===== config.mk =====
export PLATFORM = asap7
export DESIGN_NAME = deslocador_barril_pipe_flat
export DESIGN_NICKNAME = d
export VERILOG_FILES = /design/src/rtl/deslocador_barril_pipe_if.sv /design/src/rtl/deslocador_barril_pipe.sv /design/src/flat_wrapper.sv
export SDC_FILE = /design/constraint.sdc
export NUM_CORES = 1
export LEC_CHECK = 0
export ABC_AREA = 1
export BUFFER_PORTS_ARGS = -buffer_cell BUFx2_ASAP7_75t_R
export CAP_MARGIN = 25
export CORE_UTILIZATION = 55
export CORNER = BC
export DETAILED_ROUTE_END_ITERATION = 16
export PLACE_DENSITY = 0.76
export SLEW_MARGIN = 5
export SYNTH_ARGS = -nofsm -noshare
export SYNTH_HDL_FRONTEND = slang
export SYNTH_SLANG_ARGS = --single-unit

===== constraint.sdc =====
# times in ps, capacitances in fF
create_clock -name clk -period 390 [get_ports clk]
set_input_delay 78 -clock clk [delete_from_list [all_inputs] [get_ports clk]]
set_output_delay 78 -clock clk [all_outputs]
set_load 1 [all_outputs]

===== src/rtl/deslocador_barril_pipe_if.sv =====
// Handshake bundle for the pipelined barrel shifter: operation in, result out.
interface deslocador_barril_pipe_if #(
   parameter int unsigned WIDTH = 32,
   parameter int unsigned TAG_W = 4
) ();
   localparam int unsigned SHW = $clog2(WIDTH);

   logic             in_valid;
   logic             in_ready;
   logic [WIDTH-1:0] in_data;
   logic [SHW-1:0]   in_amt;
   logic [2:0]       in_op;
   logic [TAG_W-1:0] in_tag;

   logic             out_valid;
   logic             out_ready;
   logic [WIDTH-1:0] out_data;
   logic [TAG_W-1:0] out_tag;
   logic             out_carry;
   logic             out_zero;
   logic             out_err;

   // Producer/consumer side (drives operations, takes results)
   modport master (
      output in_valid, in_data, in_amt, in_op, in_tag, out_ready,
      input  in_ready, out_valid, out_data, out_tag, out_carry, out_zero, out_err
   );

   // Shifter side
   modport slave (
      input  in_valid, in_data, in_amt, in_op, in_tag, out_ready,
      output in_ready, out_valid, out_data, out_tag, out_carry, out_zero, out_err
   );
endinterface


===== src/rtl/deslocador_barril_pipe.sv =====
// Pipelined shift/rotate unit. Each stage applies its own slice of the shift
// amount; the last stage's registers drive the result port directly.
module deslocador_barril_pipe #(
   parameter int unsigned WIDTH  = 32,
   parameter int unsigned STAGES = 2,
   parameter int unsigned TAG_W  = 4
) (
   input  logic                   clk,
   input  logic                   rst_n,
   input  logic                   flush,
   deslocador_barril_pipe_if.slave bus
);
   localparam int unsigned SHW   = $clog2(WIDTH);
   localparam int unsigned CHUNK = (SHW + STAGES - 1) / STAGES;
   localparam int unsigned LAST  = STAGES - 1;

   typedef enum logic [2:0] {
      OP_SLL = 3'b000,
      OP_SRL = 3'b001,
      OP_SRA = 3'b010,
      OP_ROL = 3'b011,
      OP_ROR = 3'b100,
      OP_SLA = 3'b101
   } op_e;

   // Amount bits handled by stage s: [s*CHUNK, (s+1)*CHUNK) clipped to SHW.
   function automatic logic [SHW-1:0] stage_mask(input int unsigned s);
      logic [SHW-1:0] m;
      m = '0;
      for (int unsigned b = 0; b < SHW; b++) begin
         if (b >= s * CHUNK && b < (s + 1) * CHUNK) m[b] = 1'b1;
      end
      return m;
   endfunction

   // One partial shift. Carry is the last bit pushed out; a zero partial
   // amount leaves the running carry untouched, so chaining partial shifts
   // yields the carry of the full shift.
   function automatic logic [WIDTH:0] shift_step(
      input logic [WIDTH-1:0] d,
      input logic             c,
      input logic [2:0]       op,
      input logic [SHW-1:0]   a
   );
      logic [WIDTH-1:0] r;
      logic             co;
      logic [SHW-1:0]   neg_a;
      logic [SHW-1:0]   a_m1;
      logic [WIDTH-2:0] low;
      r     = d;
      co    = c;
      neg_a = -a;             // WIDTH - a for a > 0
      a_m1  = a - SHW'(1);
      low   = d[WIDTH-2:0] << a;
      if (a != '0) begin
         case (op)
            OP_SLL: begin r = d << a;                        co = d[neg_a]; end
            OP_SRL: begin r = d >> a;                        co = d[a_m1];  end
            OP_SRA: begin r = $signed(d) >>> a;              co = d[a_m1];  end
            OP_ROL: begin r = (d << a) | (d >> neg_a);       co = d[neg_a]; end
            OP_ROR: begin r = (d >> a) | (d << neg_a);       co = d[a_m1];  end
            OP_SLA: begin r = {d[WIDTH-1], low};             co = d[~a];    end
            default: ;
         endcase
      end
      return {co, r};
   endfunction

   logic [STAGES-1:0] valid_q, valid_d, take;
   logic [WIDTH-1:0]  data_q  [STAGES];
   logic [WIDTH-1:0]  data_d  [STAGES];
   logic [SHW-1:0]    rem_q   [STAGES];
   logic [SHW-1:0]    rem_d   [STAGES];
   logic [2:0]        op_q    [STAGES];
   logic [2:0]        op_d    [STAGES];
   logic [TAG_W-1:0]  tag_q   [STAGES];
   logic [TAG_W-1:0]  tag_d   [STAGES];
   logic              carry_q [STAGES];
   logic              carry_d [STAGES];
   logic              err_q   [STAGES];
   logic              err_d   [STAGES];
   logic              zero_q, zero_d;

   logic              src_valid [STAGES];
   logic [WIDTH-1:0]  src_data  [STAGES];
   logic [SHW-1:0]    src_rem   [STAGES];
   logic [2:0]        src_op    [STAGES];
   logic [TAG_W-1:0]  src_tag   [STAGES];
   logic              src_carry [STAGES];
   logic              src_err   [STAGES];

   // A stage may load when it or any stage downstream is empty, or the consumer drains.
   always_comb begin
      logic chain;
      chain = bus.out_ready;
      for (int unsigned i = 0; i < STAGES; i++) begin
         chain = chain || !valid_q[LAST - i];
         take[LAST - i] = chain;
      end
   end

   assign bus.in_ready = !flush && take[0];

   // Feed each stage from its upstream neighbour (stage 0 from the input port).
   always_comb begin
      src_valid[0] = bus.in_valid;
      src_data[0]  = bus.in_data;
      src_rem[0]   = bus.in_amt;
      src_op[0]    = bus.in_op;
      src_tag[0]   = bus.in_tag;
      src_carry[0] = 1'b0;
      src_err[0]   = bus.in_op[2] & bus.in_op[1];
      for (int unsigned s = 1; s < STAGES; s++) begin
         src_valid[s] = valid_q[s-1];
         src_data[s]  = data_q[s-1];
         src_rem[s]   = rem_q[s-1];
         src_op[s]    = op_q[s-1];
         src_tag[s]   = tag_q[s-1];
         src_carry[s] = carry_q[s-1];
         src_err[s]   = err_q[s-1];
      end
   end

   // Next state of every stage: hold, load and apply this stage's amount slice, or flush.
   always_comb begin
      logic [WIDTH:0] res;
      res     = '0;
      valid_d = valid_q;
      zero_d  = zero_q;
      for (int unsigned s = 0; s < STAGES; s++) begin
         data_d[s]  = data_q[s];
         rem_d[s]   = rem_q[s];
         op_d[s]    = op_q[s];
         tag_d[s]   = tag_q[s];
         carry_d[s] = carry_q[s];
         err_d[s]   = err_q[s];
         if (flush) begin
            valid_d[s] = 1'b0;
         end else if (take[s]) begin
            valid_d[s] = src_valid[s];
            if (src_valid[s]) begin
               res        = shift_step(src_data[s], src_carry[s], src_op[s],
                                       src_rem[s] & stage_mask(s));
               data_d[s]  = res[WIDTH-1:0];
               carry_d[s] = res[WIDTH];
               rem_d[s]   = src_rem[s] & ~stage_mask(s);
               op_d[s]    = src_op[s];
               tag_d[s]   = src_tag[s];
               err_d[s]   = src_err[s];
            end
         end
      end
      if (!flush && take[LAST] && src_valid[LAST]) zero_d = (data_d[LAST] == '0);
   end

   // Stage registers; reset empties the pipe and zeroes the result port.
   always_ff @(posedge clk or negedge rst_n) begin
      if (!rst_n) begin
         valid_q <= '0;
         zero_q  <= 1'b0;
         for (int unsigned s = 0; s < STAGES; s++) begin
            data_q[s]  <= '0;
            rem_q[s]   <= '0;
            op_q[s]    <= '0;
            tag_q[s]   <= '0;
            carry_q[s] <= 1'b0;
            err_q[s]   <= 1'b0;
         end
      end else begin
         valid_q <= valid_d;
         zero_q  <= zero_d;
         for (int unsigned s = 0; s < STAGES; s++) begin
            data_q[s]  <= data_d[s];
            rem_q[s]   <= rem_d[s];
            op_q[s]    <= op_d[s];
            tag_q[s]   <= tag_d[s];
            carry_q[s] <= carry_d[s];
            err_q[s]   <= err_d[s];
         end
      end
   end

   assign bus.out_valid = valid_q[LAST];
   assign bus.out_data  = data_q[LAST];
   assign bus.out_tag   = tag_q[LAST];
   assign bus.out_carry = carry_q[LAST];
   assign bus.out_zero  = zero_q;
   assign bus.out_err   = err_q[LAST];
endmodule

===== src/flat_wrapper.sv =====
// flat-port wrapper written by rule: the top's interface ports become plain ports
module deslocador_barril_pipe_flat 
#(
   parameter int unsigned WIDTH  = 32,
   parameter int unsigned STAGES = 2,
   parameter int unsigned TAG_W  = 4
)
  (clk, rst_n, flush, bus_in_valid, bus_in_data, bus_in_amt, bus_in_op, bus_in_tag, bus_out_ready, bus_in_ready, bus_out_valid, bus_out_data, bus_out_tag, bus_out_carry, bus_out_zero, bus_out_err);
  deslocador_barril_pipe_if #(.WIDTH(WIDTH), .TAG_W(TAG_W)) bus_i ();
  input  logic clk;
  input  logic rst_n;
  input  logic flush;
  input wire logic [$bits(bus_i.in_valid)-1:0] bus_in_valid;
  input wire logic [$bits(bus_i.in_data)-1:0] bus_in_data;
  input wire logic [$bits(bus_i.in_amt)-1:0] bus_in_amt;
  input wire logic [$bits(bus_i.in_op)-1:0] bus_in_op;
  input wire logic [$bits(bus_i.in_tag)-1:0] bus_in_tag;
  input wire logic [$bits(bus_i.out_ready)-1:0] bus_out_ready;
  output wire logic [$bits(bus_i.in_ready)-1:0] bus_in_ready;
  output wire logic [$bits(bus_i.out_valid)-1:0] bus_out_valid;
  output wire logic [$bits(bus_i.out_data)-1:0] bus_out_data;
  output wire logic [$bits(bus_i.out_tag)-1:0] bus_out_tag;
  output wire logic [$bits(bus_i.out_carry)-1:0] bus_out_carry;
  output wire logic [$bits(bus_i.out_zero)-1:0] bus_out_zero;
  output wire logic [$bits(bus_i.out_err)-1:0] bus_out_err;
  assign bus_i.in_valid = bus_in_valid;
  assign bus_i.in_data = bus_in_data;
  assign bus_i.in_amt = bus_in_amt;
  assign bus_i.in_op = bus_in_op;
  assign bus_i.in_tag = bus_in_tag;
  assign bus_i.out_ready = bus_out_ready;
  assign bus_in_ready = bus_i.in_ready;
  assign bus_out_valid = bus_i.out_valid;
  assign bus_out_data = bus_i.out_data;
  assign bus_out_tag = bus_i.out_tag;
  assign bus_out_carry = bus_i.out_carry;
  assign bus_out_zero = bus_i.out_zero;
  assign bus_out_err = bus_i.out_err;
  deslocador_barril_pipe #(.WIDTH(WIDTH), .STAGES(STAGES), .TAG_W(TAG_W)) u_core (.clk(clk), .rst_n(rst_n), .flush(flush), .bus(bus_i));
endmodule

==> results.cfg, run 1 <==
[power_and_ir_drop]
finalPower_mw = 1.72
ir_drop_uv = 4030
combinational_fraction_of_design_power = 0.608
clock_group_share_of_total_power = 0.128
power_switching_share = 0.505
intPower_uw = 850
total_leakage_power_nw = 89.4
net-switching-power_uw = 868
power.share.sequential = 0.265
pwr_density_cell_mw_per_mm2 = 10200

[place]
place_congestion = 0.624
dpl.hpwl_microns = 3210
port_buffers = 89
post_placement_cell_area_sq_um = 165
dpl.cell_count = 1675

[setup_path]
timing.critical_path.buf_inv = 2
critPathArrivalTime_ps = 373
max_stage_delay_ps = 83
critical_path_required_ps = 426
setup.worst_path.class = reg2reg
r2r_setup_slack_ps = 53
critical-path-slowest-cell = DFFASRHQNx1
path_max_fanout = 9
cp-start-kind = flop
cp-end-kind = flop
critical-path-top-delay-family = simple AND/OR/NAND/NOR gates
critical_path.cell_chain = INVx8 -> NOR2x2 -> NAND2x2 -> NOR2x2 -> AOI21x1 -> INVx1 -> NAND2x1 -> NAND3x1 -> AOI21x1 -> NAND2x1 -> NOR2x1 -> NAND3x1 -> OAI21x1

[sta]
final_hold_viol_count = 0
max-slew-margin-rel = 0.432
rsz_0062_raised_after_global_routing = no
final_max_slew_viol_count = 0
layout_worst_path_cycle_share = 0.864
fin_worst_hold_slack_ps = 35.9
worst-slew-pin-transition_ps = 182
fin_crit_ps = 337
clock_skew_ps = 5.03
achievable-frequency_mhz = 2970
finalSetupViolCount = 0
tns_ps = 0

[grt]
grt_max_degree = 65
first_global_vias = 11500
groute.usage.overall = 0.132
global_route.peak_usage_layer = M2
wire_length_of_the_first_global_routing_pass_microns = 6100
use_m2 = 0.302
m3_usage = 0.287
grt-ovfl-total = 0
global_route.usage.m4 = 0.0237

[synth]
yosys.cell_types.count = 37
synth_top_area_share = 0.201
synthesis.instances = 1470
synth_flop_cell = DFFASRHQNx1
yosys_register_bits = 84
synth_area_leaders = DFFASRHQNx1 (20%), NAND2x1 (11%), NOR2x1 (11%)
ys.warnings.count = 1
synth.yosys.seq_area_share = 0.201
synth.cell_area_sq_um = 158
async_reset_ff_frac = 1.00
yosysTopAreaCell = DFFASRHQNx1
ys_top_cells_by_count = NAND2x1 (191), NOR2x1 (191), AO21x1 (174), INVx1 (174), OAI21x1 (126)
synth_area_per_cell_sq_um = 0.108

[finish]
antenna_diode_count = 0
multiInputGateArea_sq_um = 109
fin_cells = 1691
final_area_sq_um = 168
fin_nets = 1611
fillerInstances = 1658
areaGrowthSynthToFinish_pct = 6.11
fraction_of_layout_instances_using_a_drive_strength_above_1 = 0.208
ff_latch_area_sq_um = 31.8

[routing]
vias = 13000
wire_per_inst_microns = 2.35
dr.first_iter.drc_count = 281
drt_wl_total_microns = 3970
first_pass_iters = 4
vias_per_cell = 7.70
route.detailed.drc = 0
detail-route-antenna-nets = 0

[floorplanning]
initial_utilization = 0.559
floorplan.rows = 62
fp.dieW_microns = 19.0
num_io_pins = 90
die_h_microns = 19.0
die_outline_area_sq_um = 360
core_region_area_sq_um = 283

[clock_network]
post-cts-setup-buffers = 0
cts_tree = done
worst_skew_pair.late_latency_ps = 51
htree_levels = 3
tritoncts_num_sinks = 84
clk_path_buf_depth = 2
cts_repair_resize_count = 0
cts_root_buffer = BUFx4
post_cts_hold_buffer_count = 0
cts.clk_slew.worst_paths_ps = 24
cts_buffers = 9

[job]
max_cap_violations = 0

[outcome]
outcome = finished clean

[min_path]
hold_path.class = in2reg
==> power groups by stage <==
stage,Combinational [mW],Sequential [mW],Clock (mW)
global placement,1.03,0.461,0
finish,1.04,0.455,0.219
CTS,1.04,0.453,0.221
floorplan,0.927,0.435,0
detailed placement,1.04,0.462,0
global route,1.08,0.458,0.230
==> worst reg2reg max path: cells and delay by family (launching register included) <==
family / cells / stage delay, ps
AND/OR/NAND/NOR: 8 / 127
flip-flops: 1 / 83
AO/OA/AOI/OAI: 3 / 68
buffers and inverters: 2 / 46
==> registers in the layout, indices dropped and copies added (netlist names), 2 cells and up <==
register and count:
u_core.src_tag 4, u_core.bus.out_data 32, u_core.rem_q 2, u_core.valid_q 2
u_core.bus.out_tag 4, u_core.data_q 32, u_core.op_q 3
==> cell type report <==
class,count,share of cell area
repair buffers,123,0.0570
clock buffers,9,0.00547
inverters,178,0.0475
clock inverters,7,0.00998
flip-flops and latches,84,0.190
well taps,124,0.0215
tie cells,84,0.0219
multi-input cells,1082,0.647
==> cell families (layout without fill, tap and decap cells) <==
| family | Yosys count | in the layout | synth area share |
|---|---|---|---|
| buf+inv | 303 | 317 | 0.112 |
| simple gates | 515 | 515 | 0.299 |
| compound gates | 564 | 564 | 0.384 |
| flops | 84 | 84 | 0.201 |
| other cells | 1 | 84 | 0.000276 |
| xor+xnor | 3 | 3 | 0.00304 |
==> stage by stage <==
stage | util | setup slack, ps
after global routing | 0.594 | 50.6
after global placement | 0.584 | 63.1
after CTS | 0.594 | 61.4
final | 0.594 | 53.2
after detailed placement | 0.584 | 58.2
after floorplan | - | 105
==> routing by layer <==
layer	vias up	wire [microns]
M1	4924	-
M2	7061	1340
M3	933	2060
M4	99	469
M5	0	97
M6	0	0
M7	-	0
==> placed cells by master, fill, tap and decap left out, types with 9 or more instances in the layout <==
master,instances
OA21x2,100
DFFASRHQNx1,84
NAND3x1,15
AO22x1,18
AOI22x1,11
INVx1,174
AND2x2,60
BUFx2,89
BUFx3,32
OAI21x1,126
TIEHIx1,84
AOI21x1,95
AO221x1,11
OAI22x1,11
NAND2x1,191
BUFx4,9
AO21x1,174
AND3x1,26
NOR2x1,191
==> final timing paths <==
check	start	endpoint	cells after the start
max in group asynchronous	rst_n	u_core.bus.out_data[0]	2
hold / removal	bus_in_tag[1]	u_core.src_tag[1]	2
hold reg to reg	u_core.err_q[1]	u_core.err_q[1]	1
min in group asynchronous	rst_n	u_core.bus.out_data[31]	1
setup / recovery	u_core.op_q[5]	u_core.bus.out_zero	13
setup reg to reg	u_core.op_q[5]	u_core.bus.out_zero	13
No activity file was read; power rests on OpenSTA's default activity.
==> inputs of run 2 (changes only) <==
==> constraint.sdc (replaced) <==
# times in ps, capacitances in fF
create_clock -name clk -period 420 [get_ports clk]
set_input_delay 84 -clock clk [delete_from_list [all_inputs] [get_ports clk]]
set_output_delay 84 -clock clk [all_outputs]
set_load 1 [all_outputs]
==> results.cfg, run 2 (synthesis gave the netlist of run 1 again) <==
[routing]
dr.first_iter.drc_count = 307
vias = 13000
route.m3.wl_microns = 2040
m4RoutedLength_microns = 492
wire_per_inst_microns = 2.39
detail-route-antenna-nets = 0
first_pass_iters = 4
route.layer.m2.wl_microns = 1340
vias_per_cell = 7.75
route.detailed.drc = 0
drt_wl_total_microns = 4030

[sta]
max-slew-margin-rel = 0.349
worst-slew-pin-transition_ps = 208
layout_worst_path_cycle_share = 0.828
rsz_0062_raised_after_global_routing = no
tns_ps = 0
final_max_slew_viol_count = 0
clock_skew_ps = 4.37
finalSetupViolCount = 0
fin_crit_ps = 348
achievable-frequency_mhz = 2880
final_hold_viol_count = 0

[outcome]
outcome = finished clean

[power_and_ir_drop]
clock_group_share_of_total_power = 0.118
net-switching-power_uw = 794
total_leakage_power_nw = 88.8
pwr_density_cell_mw_per_mm2 = 9460
ir_drop_uv = 3190
power.share.sequential = 0.268
intPower_uw = 782
combinational_fraction_of_design_power = 0.613
power_switching_share = 0.504

[clock_network]
post_cts_hold_buffer_count = 0
cts_buffers = 9
cts.clk_slew.worst_paths_ps = 23
tritoncts_num_sinks = 84
post-cts-setup-buffers = 0
cts_root_buffer = BUFx4
cts_tree = done
worst_skew_pair.late_latency_ps = 51
cts_repair_resize_count = 0
htree_levels = 3
clk_path_buf_depth = 2

[finish]
layout.cells.most_common_list = NOR2x1 (191), NAND2x1 (191), INVx1 (174), AO21x1 (174), OAI21x1 (126)
final_area_sq_um = 167
fraction_of_layout_instances_using_a_drive_strength_above_1 = 0.204
fillerInstances = 1633
areaGrowthSynthToFinish_pct = 5.24
ff_latch_area_sq_um = 31.8
fin_nets = 1604
antenna_diode_count = 0
multiInputGateArea_sq_um = 109

[floorplanning]
initial_utilization = 0.559
core_region_area_sq_um = 283
num_io_pins = 90
floorplan.rows = 62
fp.dieW_microns = 19.0
die_h_microns = 19.0
die_outline_area_sq_um = 360

[setup_path]
path_max_fanout = 11
path_common_cell = NOR2x1
critical-path-slowest-cell = DFFASRHQNx1
max_stage_delay_ps = 83
setup.worst_path.class = reg2reg
critical_path_required_ps = 457
critical_path.cell_chain = NOR2x1 -> NAND2x1 -> NAND2x1 -> NOR2x1 -> NOR2x1 -> NOR2x1 -> OAI21x1 -> NOR2x1 -> NAND2x1 -> NOR2x1 -> NAND2x1 -> OAI21x1
critPathArrivalTime_ps = 385
cp-end-kind = flop
cp-start-kind = flop

[min_path]
hold_path.class = reg2reg

[job]
max_cap_violations = 0

[place]
dpl.hpwl_microns = 3190
port_buffers = 89
place_congestion = 0.650
post_placement_cell_area_sq_um = 165

[grt]
grt_max_degree = 63
groute.usage.overall = 0.135
grt-ovfl-total = 0
wire_length_of_the_first_global_routing_pass_microns = 6170
first_global_vias = 11600
-- run 2: power by group through the flow --
stage	combinational (mW)	sequential, mW	clock (mW)
detailed placement	0.958	0.429	0
CTS	0.960	0.421	0.188
global placement	0.952	0.429	0
floorplan	0.861	0.403	0
finish	0.967	0.423	0.186
global route	1.00	0.426	0.198
-- run 2: per-layer routing --
metal  part of all wire  vias up  global-route usage
M1                    -     4911                   -
M2                 0.33     6938               0.305
M3                 0.51     1068               0.282
M4                 0.12      123              0.0292
M5                0.037        2              0.0376
M6              0.00025        2            0.000521
M7              0.00025        -            0.000313
-- run 2: worst max-delay path, delay by kind of cell, from the launching register on --
family           cells  cell delay [ps]
AO/OA/AOI/OAI        2               21
flip-flops           1               83
AND/OR/NAND/NOR     10              224
-- run 2: path summary, 6_finish.rpt --
kind	from	to	slack, ps	cells after the start
setup reg to reg	u_core.op_q[5]	u_core.bus.out_zero	72	12
setup / recovery	u_core.op_q[5]	u_core.bus.out_zero	72	12
min in group asynchronous	rst_n	u_core.bus.out_data[30]	55	1
max in group asynchronous	rst_n	u_core.data_q[62]	283	2
hold / removal	u_core.err_q[1]	u_core.err_q[1]	41	1
hold reg to reg	u_core.err_q[1]	u_core.err_q[1]	41	1
-- run 2: final cells by class --
class | instances | area share
flip-flops and latches | 84 | 0.191
clock inverters | 7 | 0.00516
repair buffers | 116 | 0.0542
inverters | 178 | 0.0479
clock buffers | 9 | 0.00551
multi-input cells | 1082 | 0.652
well taps | 124 | 0.0217
tie cells | 84 | 0.0221
-- run 2: per-stage QoR --
| step | power (mW) | utilization | setup WS [ps] | std cells | hold slack [ps] |
|---|---|---|---|---|---|
| floorplan | 1.26 | - | 129 | 1553 | 39.5 |
| global placement | 1.38 | 0.582 | 71.5 | 1668 | 40.8 |
| detailed placement | 1.39 | 0.582 | 66.0 | 1668 | 41.3 |
| CTS | 1.57 | 0.589 | 80.3 | 1684 | 41.6 |
| global route | 1.63 | 0.589 | 66.2 | 1684 | 39.9 |
| finish | 1.58 | 0.589 | 72.3 | 1684 | 41.4 |
==> inputs of run 3 (changes only) <==
--- a/config.mk
+++ b/config.mk
@@ -11,7 +11,7 @@
 export CORE_UTILIZATION = 55
 export CORNER = BC
 export DETAILED_ROUTE_END_ITERATION = 16
-export PLACE_DENSITY = 0.76
+export PLACE_DENSITY = 0.79
 export SLEW_MARGIN = 5
 export SYNTH_ARGS = -nofsm -noshare
 export SYNTH_HDL_FRONTEND = slang
==> constraint.sdc (replaced) <==
# times in ps, capacitances in fF
create_clock -name clk -period 280 [get_ports clk]
set_input_delay 56 -clock clk [delete_from_list [all_inputs] [get_ports clk]]
set_output_delay 56 -clock clk [all_outputs]
set_load 1 [all_outputs]
==> results.cfg, run 3 (synthesis gave the netlist of run 1 again) <==
[clock_network]
clk_path_buf_depth = 2
worst_skew_pair.late_latency_ps = 51
cts_buffers = 9
htree_levels = 3
cts.clk_slew.worst_paths_ps = 24
tritoncts_num_sinks = 84
cts_tree = done
post_cts_hold_buffer_count = 0
cts_root_buffer = BUFx4

[place]
dpl.hpwl_microns = 3350
place_congestion = 0.648
post_placement_cell_area_sq_um = 171
port_buffers = 89
dpl.cell_count = 1718
pre_cts_ws_ps = -3.00

[floorplanning]
num_io_pins = 90
die_outline_area_sq_um = 360
die_h_microns = 19.0
floorplan.rows = 62
core_region_area_sq_um = 283
fp.dieW_microns = 19.0
initial_utilization = 0.559

[setup_path]
path_max_fanout = 24
cp-start-kind = flop
r2r_startpoint = u_core.rem_q[8]
critical_path_required_ps = 316
critical-path-slowest-cell = DFFASRHQNx1
critical_path.cell_chain = BUFx6f -> BUFx3 -> NAND2x1 -> NAND2x1 -> NAND2x1 -> INVx1 -> OAI21x1 -> AOI21x1 -> OAI21x1 -> NAND2x1 -> NOR2x1 -> NAND2x1 -> NOR2x1 -> NAND2x1 -> OAI21x1
setup.worst_path.class = reg2reg
path_common_cell = NAND2x1
max_stage_delay_ps = 48
critPathArrivalTime_ps = 315
critical-path-top-delay-family = simple AND/OR/NAND/NOR gates
startpoint = u_core.rem_q[8]
timing.critical_path.buf_inv = 3
cp-end-kind = flop

[sta]
finalSetupViolCount = 0
layout_worst_path_cycle_share = 0.994
fin_crit_ps = 278
final_hold_viol_count = 0
worst_slack_ps = 1.62
worst-slew-pin-transition_ps = 157
achievable-frequency_mhz = 3590
rsz_0062_raised_after_global_routing = no
clock_skew_ps = 5.06
max-slew-margin-rel = 0.510
fin_worst_hold_slack_ps = 14.5
final_max_slew_viol_count = 0

[routing]
wire_per_inst_microns = 2.33
vias_per_cell = 7.62
vias = 13300
detail-route-antenna-nets = 0
route.detailed.drc = 0
first_pass_iters = 4
dr.first_iter.drc_count = 358
drt_wl_total_microns = 4040

[finish]
fraction_of_layout_instances_using_a_drive_strength_above_1 = 0.233
fin_nets = 1659
final_area_sq_um = 173
areaGrowthSynthToFinish_pct = 9.52
antenna_diode_count = 0
finish.utilization = 0.613
layout_commonest_cell = NOR2x1
fin_cells = 1739
layout.cells.most_common_list = NOR2x1 (191), NAND2x1 (189), AO21x1 (174)

[job]
max_cap_violations = 0

[power_and_ir_drop]
ir_drop_uv = 4550
intPower_mw = 1.22
pwr_density_cell_mw_per_mm2 = 14000
net-switching-power_mw = 1.21
power.share.sequential = 0.255
total_leakage_power_nw = 95.6
power_switching_share = 0.497
combinational_fraction_of_design_power = 0.630
clock_group_share_of_total_power = 0.115

[min_path]
hold_path.class = in2reg
worstHoldStart = bus_in_tag[1]

[outcome]
outcome = finished clean

[grt]
grt-ovfl-total = 0
first_global_vias = 11900
grt_max_degree = 50
groute.usage.overall = 0.133
wire_length_of_the_first_global_routing_pass_microns = 6130
run 3: cell count changes in the layout (fill, tap and decap cells not counted), moves of 2 or more:
| cell | previous run | this run |
|---|---|---|
| BUFx3 | 24 | 52 |
| BUFx6f | 3 | 27 |
| BUFx4f | 0 | 2 |
| NAND2x1 | 191 | 189 |
| NAND2x2 | 3 | 5 |
run 3: power groups by stage:
stage | combinational [mW] | clock (mW) | sequential [mW]
final | 1.53 | 0.280 | 0.620
after global routing | 1.59 | 0.295 | 0.625
after CTS | 1.51 | 0.282 | 0.620
after detailed placement | 1.51 | 0 | 0.633
after global placement | 1.49 | 0 | 0.631
after floorplan | 1.29 | 0 | 0.605
run 3: worst paths after layout:
path	endpoint	cells past startpoint	slack, ps
setup / recovery	u_core.bus.out_zero	15	2
setup reg to reg	u_core.bus.out_zero	15	2
max in group asynchronous	u_core.data_q[57]	2	184
hold reg to reg	u_core.bus.out_data[2]	1	41
hold / removal	u_core.src_tag[1]	2	15
min in group asynchronous	u_core.bus.out_data[15]	1	26
run 3: metal layers:
metal | vias to the layer above | GRT usage | wire [microns]
M1 | 5020 | - | -
M2 | 7111 | 0.293 | 1310
M3 | 1004 | 0.288 | 2100
M4 | 121 | 0.0279 | 491
M5 | 0 | 0.0328 | 136
M6 | 0 | 0 | 0
M7 | - | 0 | 0
run 3: final cells by class:
type / count / area [sq um]
sequential: 84 / 31.8
fill: 1542 / 110
timing repair buffer: 171 / 15.6
clock buffer: 9 / 0.919
multi-input combinational: 1082 / 109
tie: 84 / 3.67
clock inverter: 7 / 0.875
inverter: 178 / 7.99
tap: 124 / 3.62
run 3: per-stage QoR:
stage	total power, mW	TNS, ps
4_1_cts	2.41	0
2_1_floorplan	1.90	0
3_5_place_dp	2.14	-4.29
5_1_grt	2.51	0
3_3_place_gp	2.12	-1.78
6_report	2.43	0
run 3: what timing repair did:
action,CTS,global route
gates resized for setup,0,8
setup buffers,0,5
setup endpoints to repair,0,1
endpoints found under the hold margin,0,0
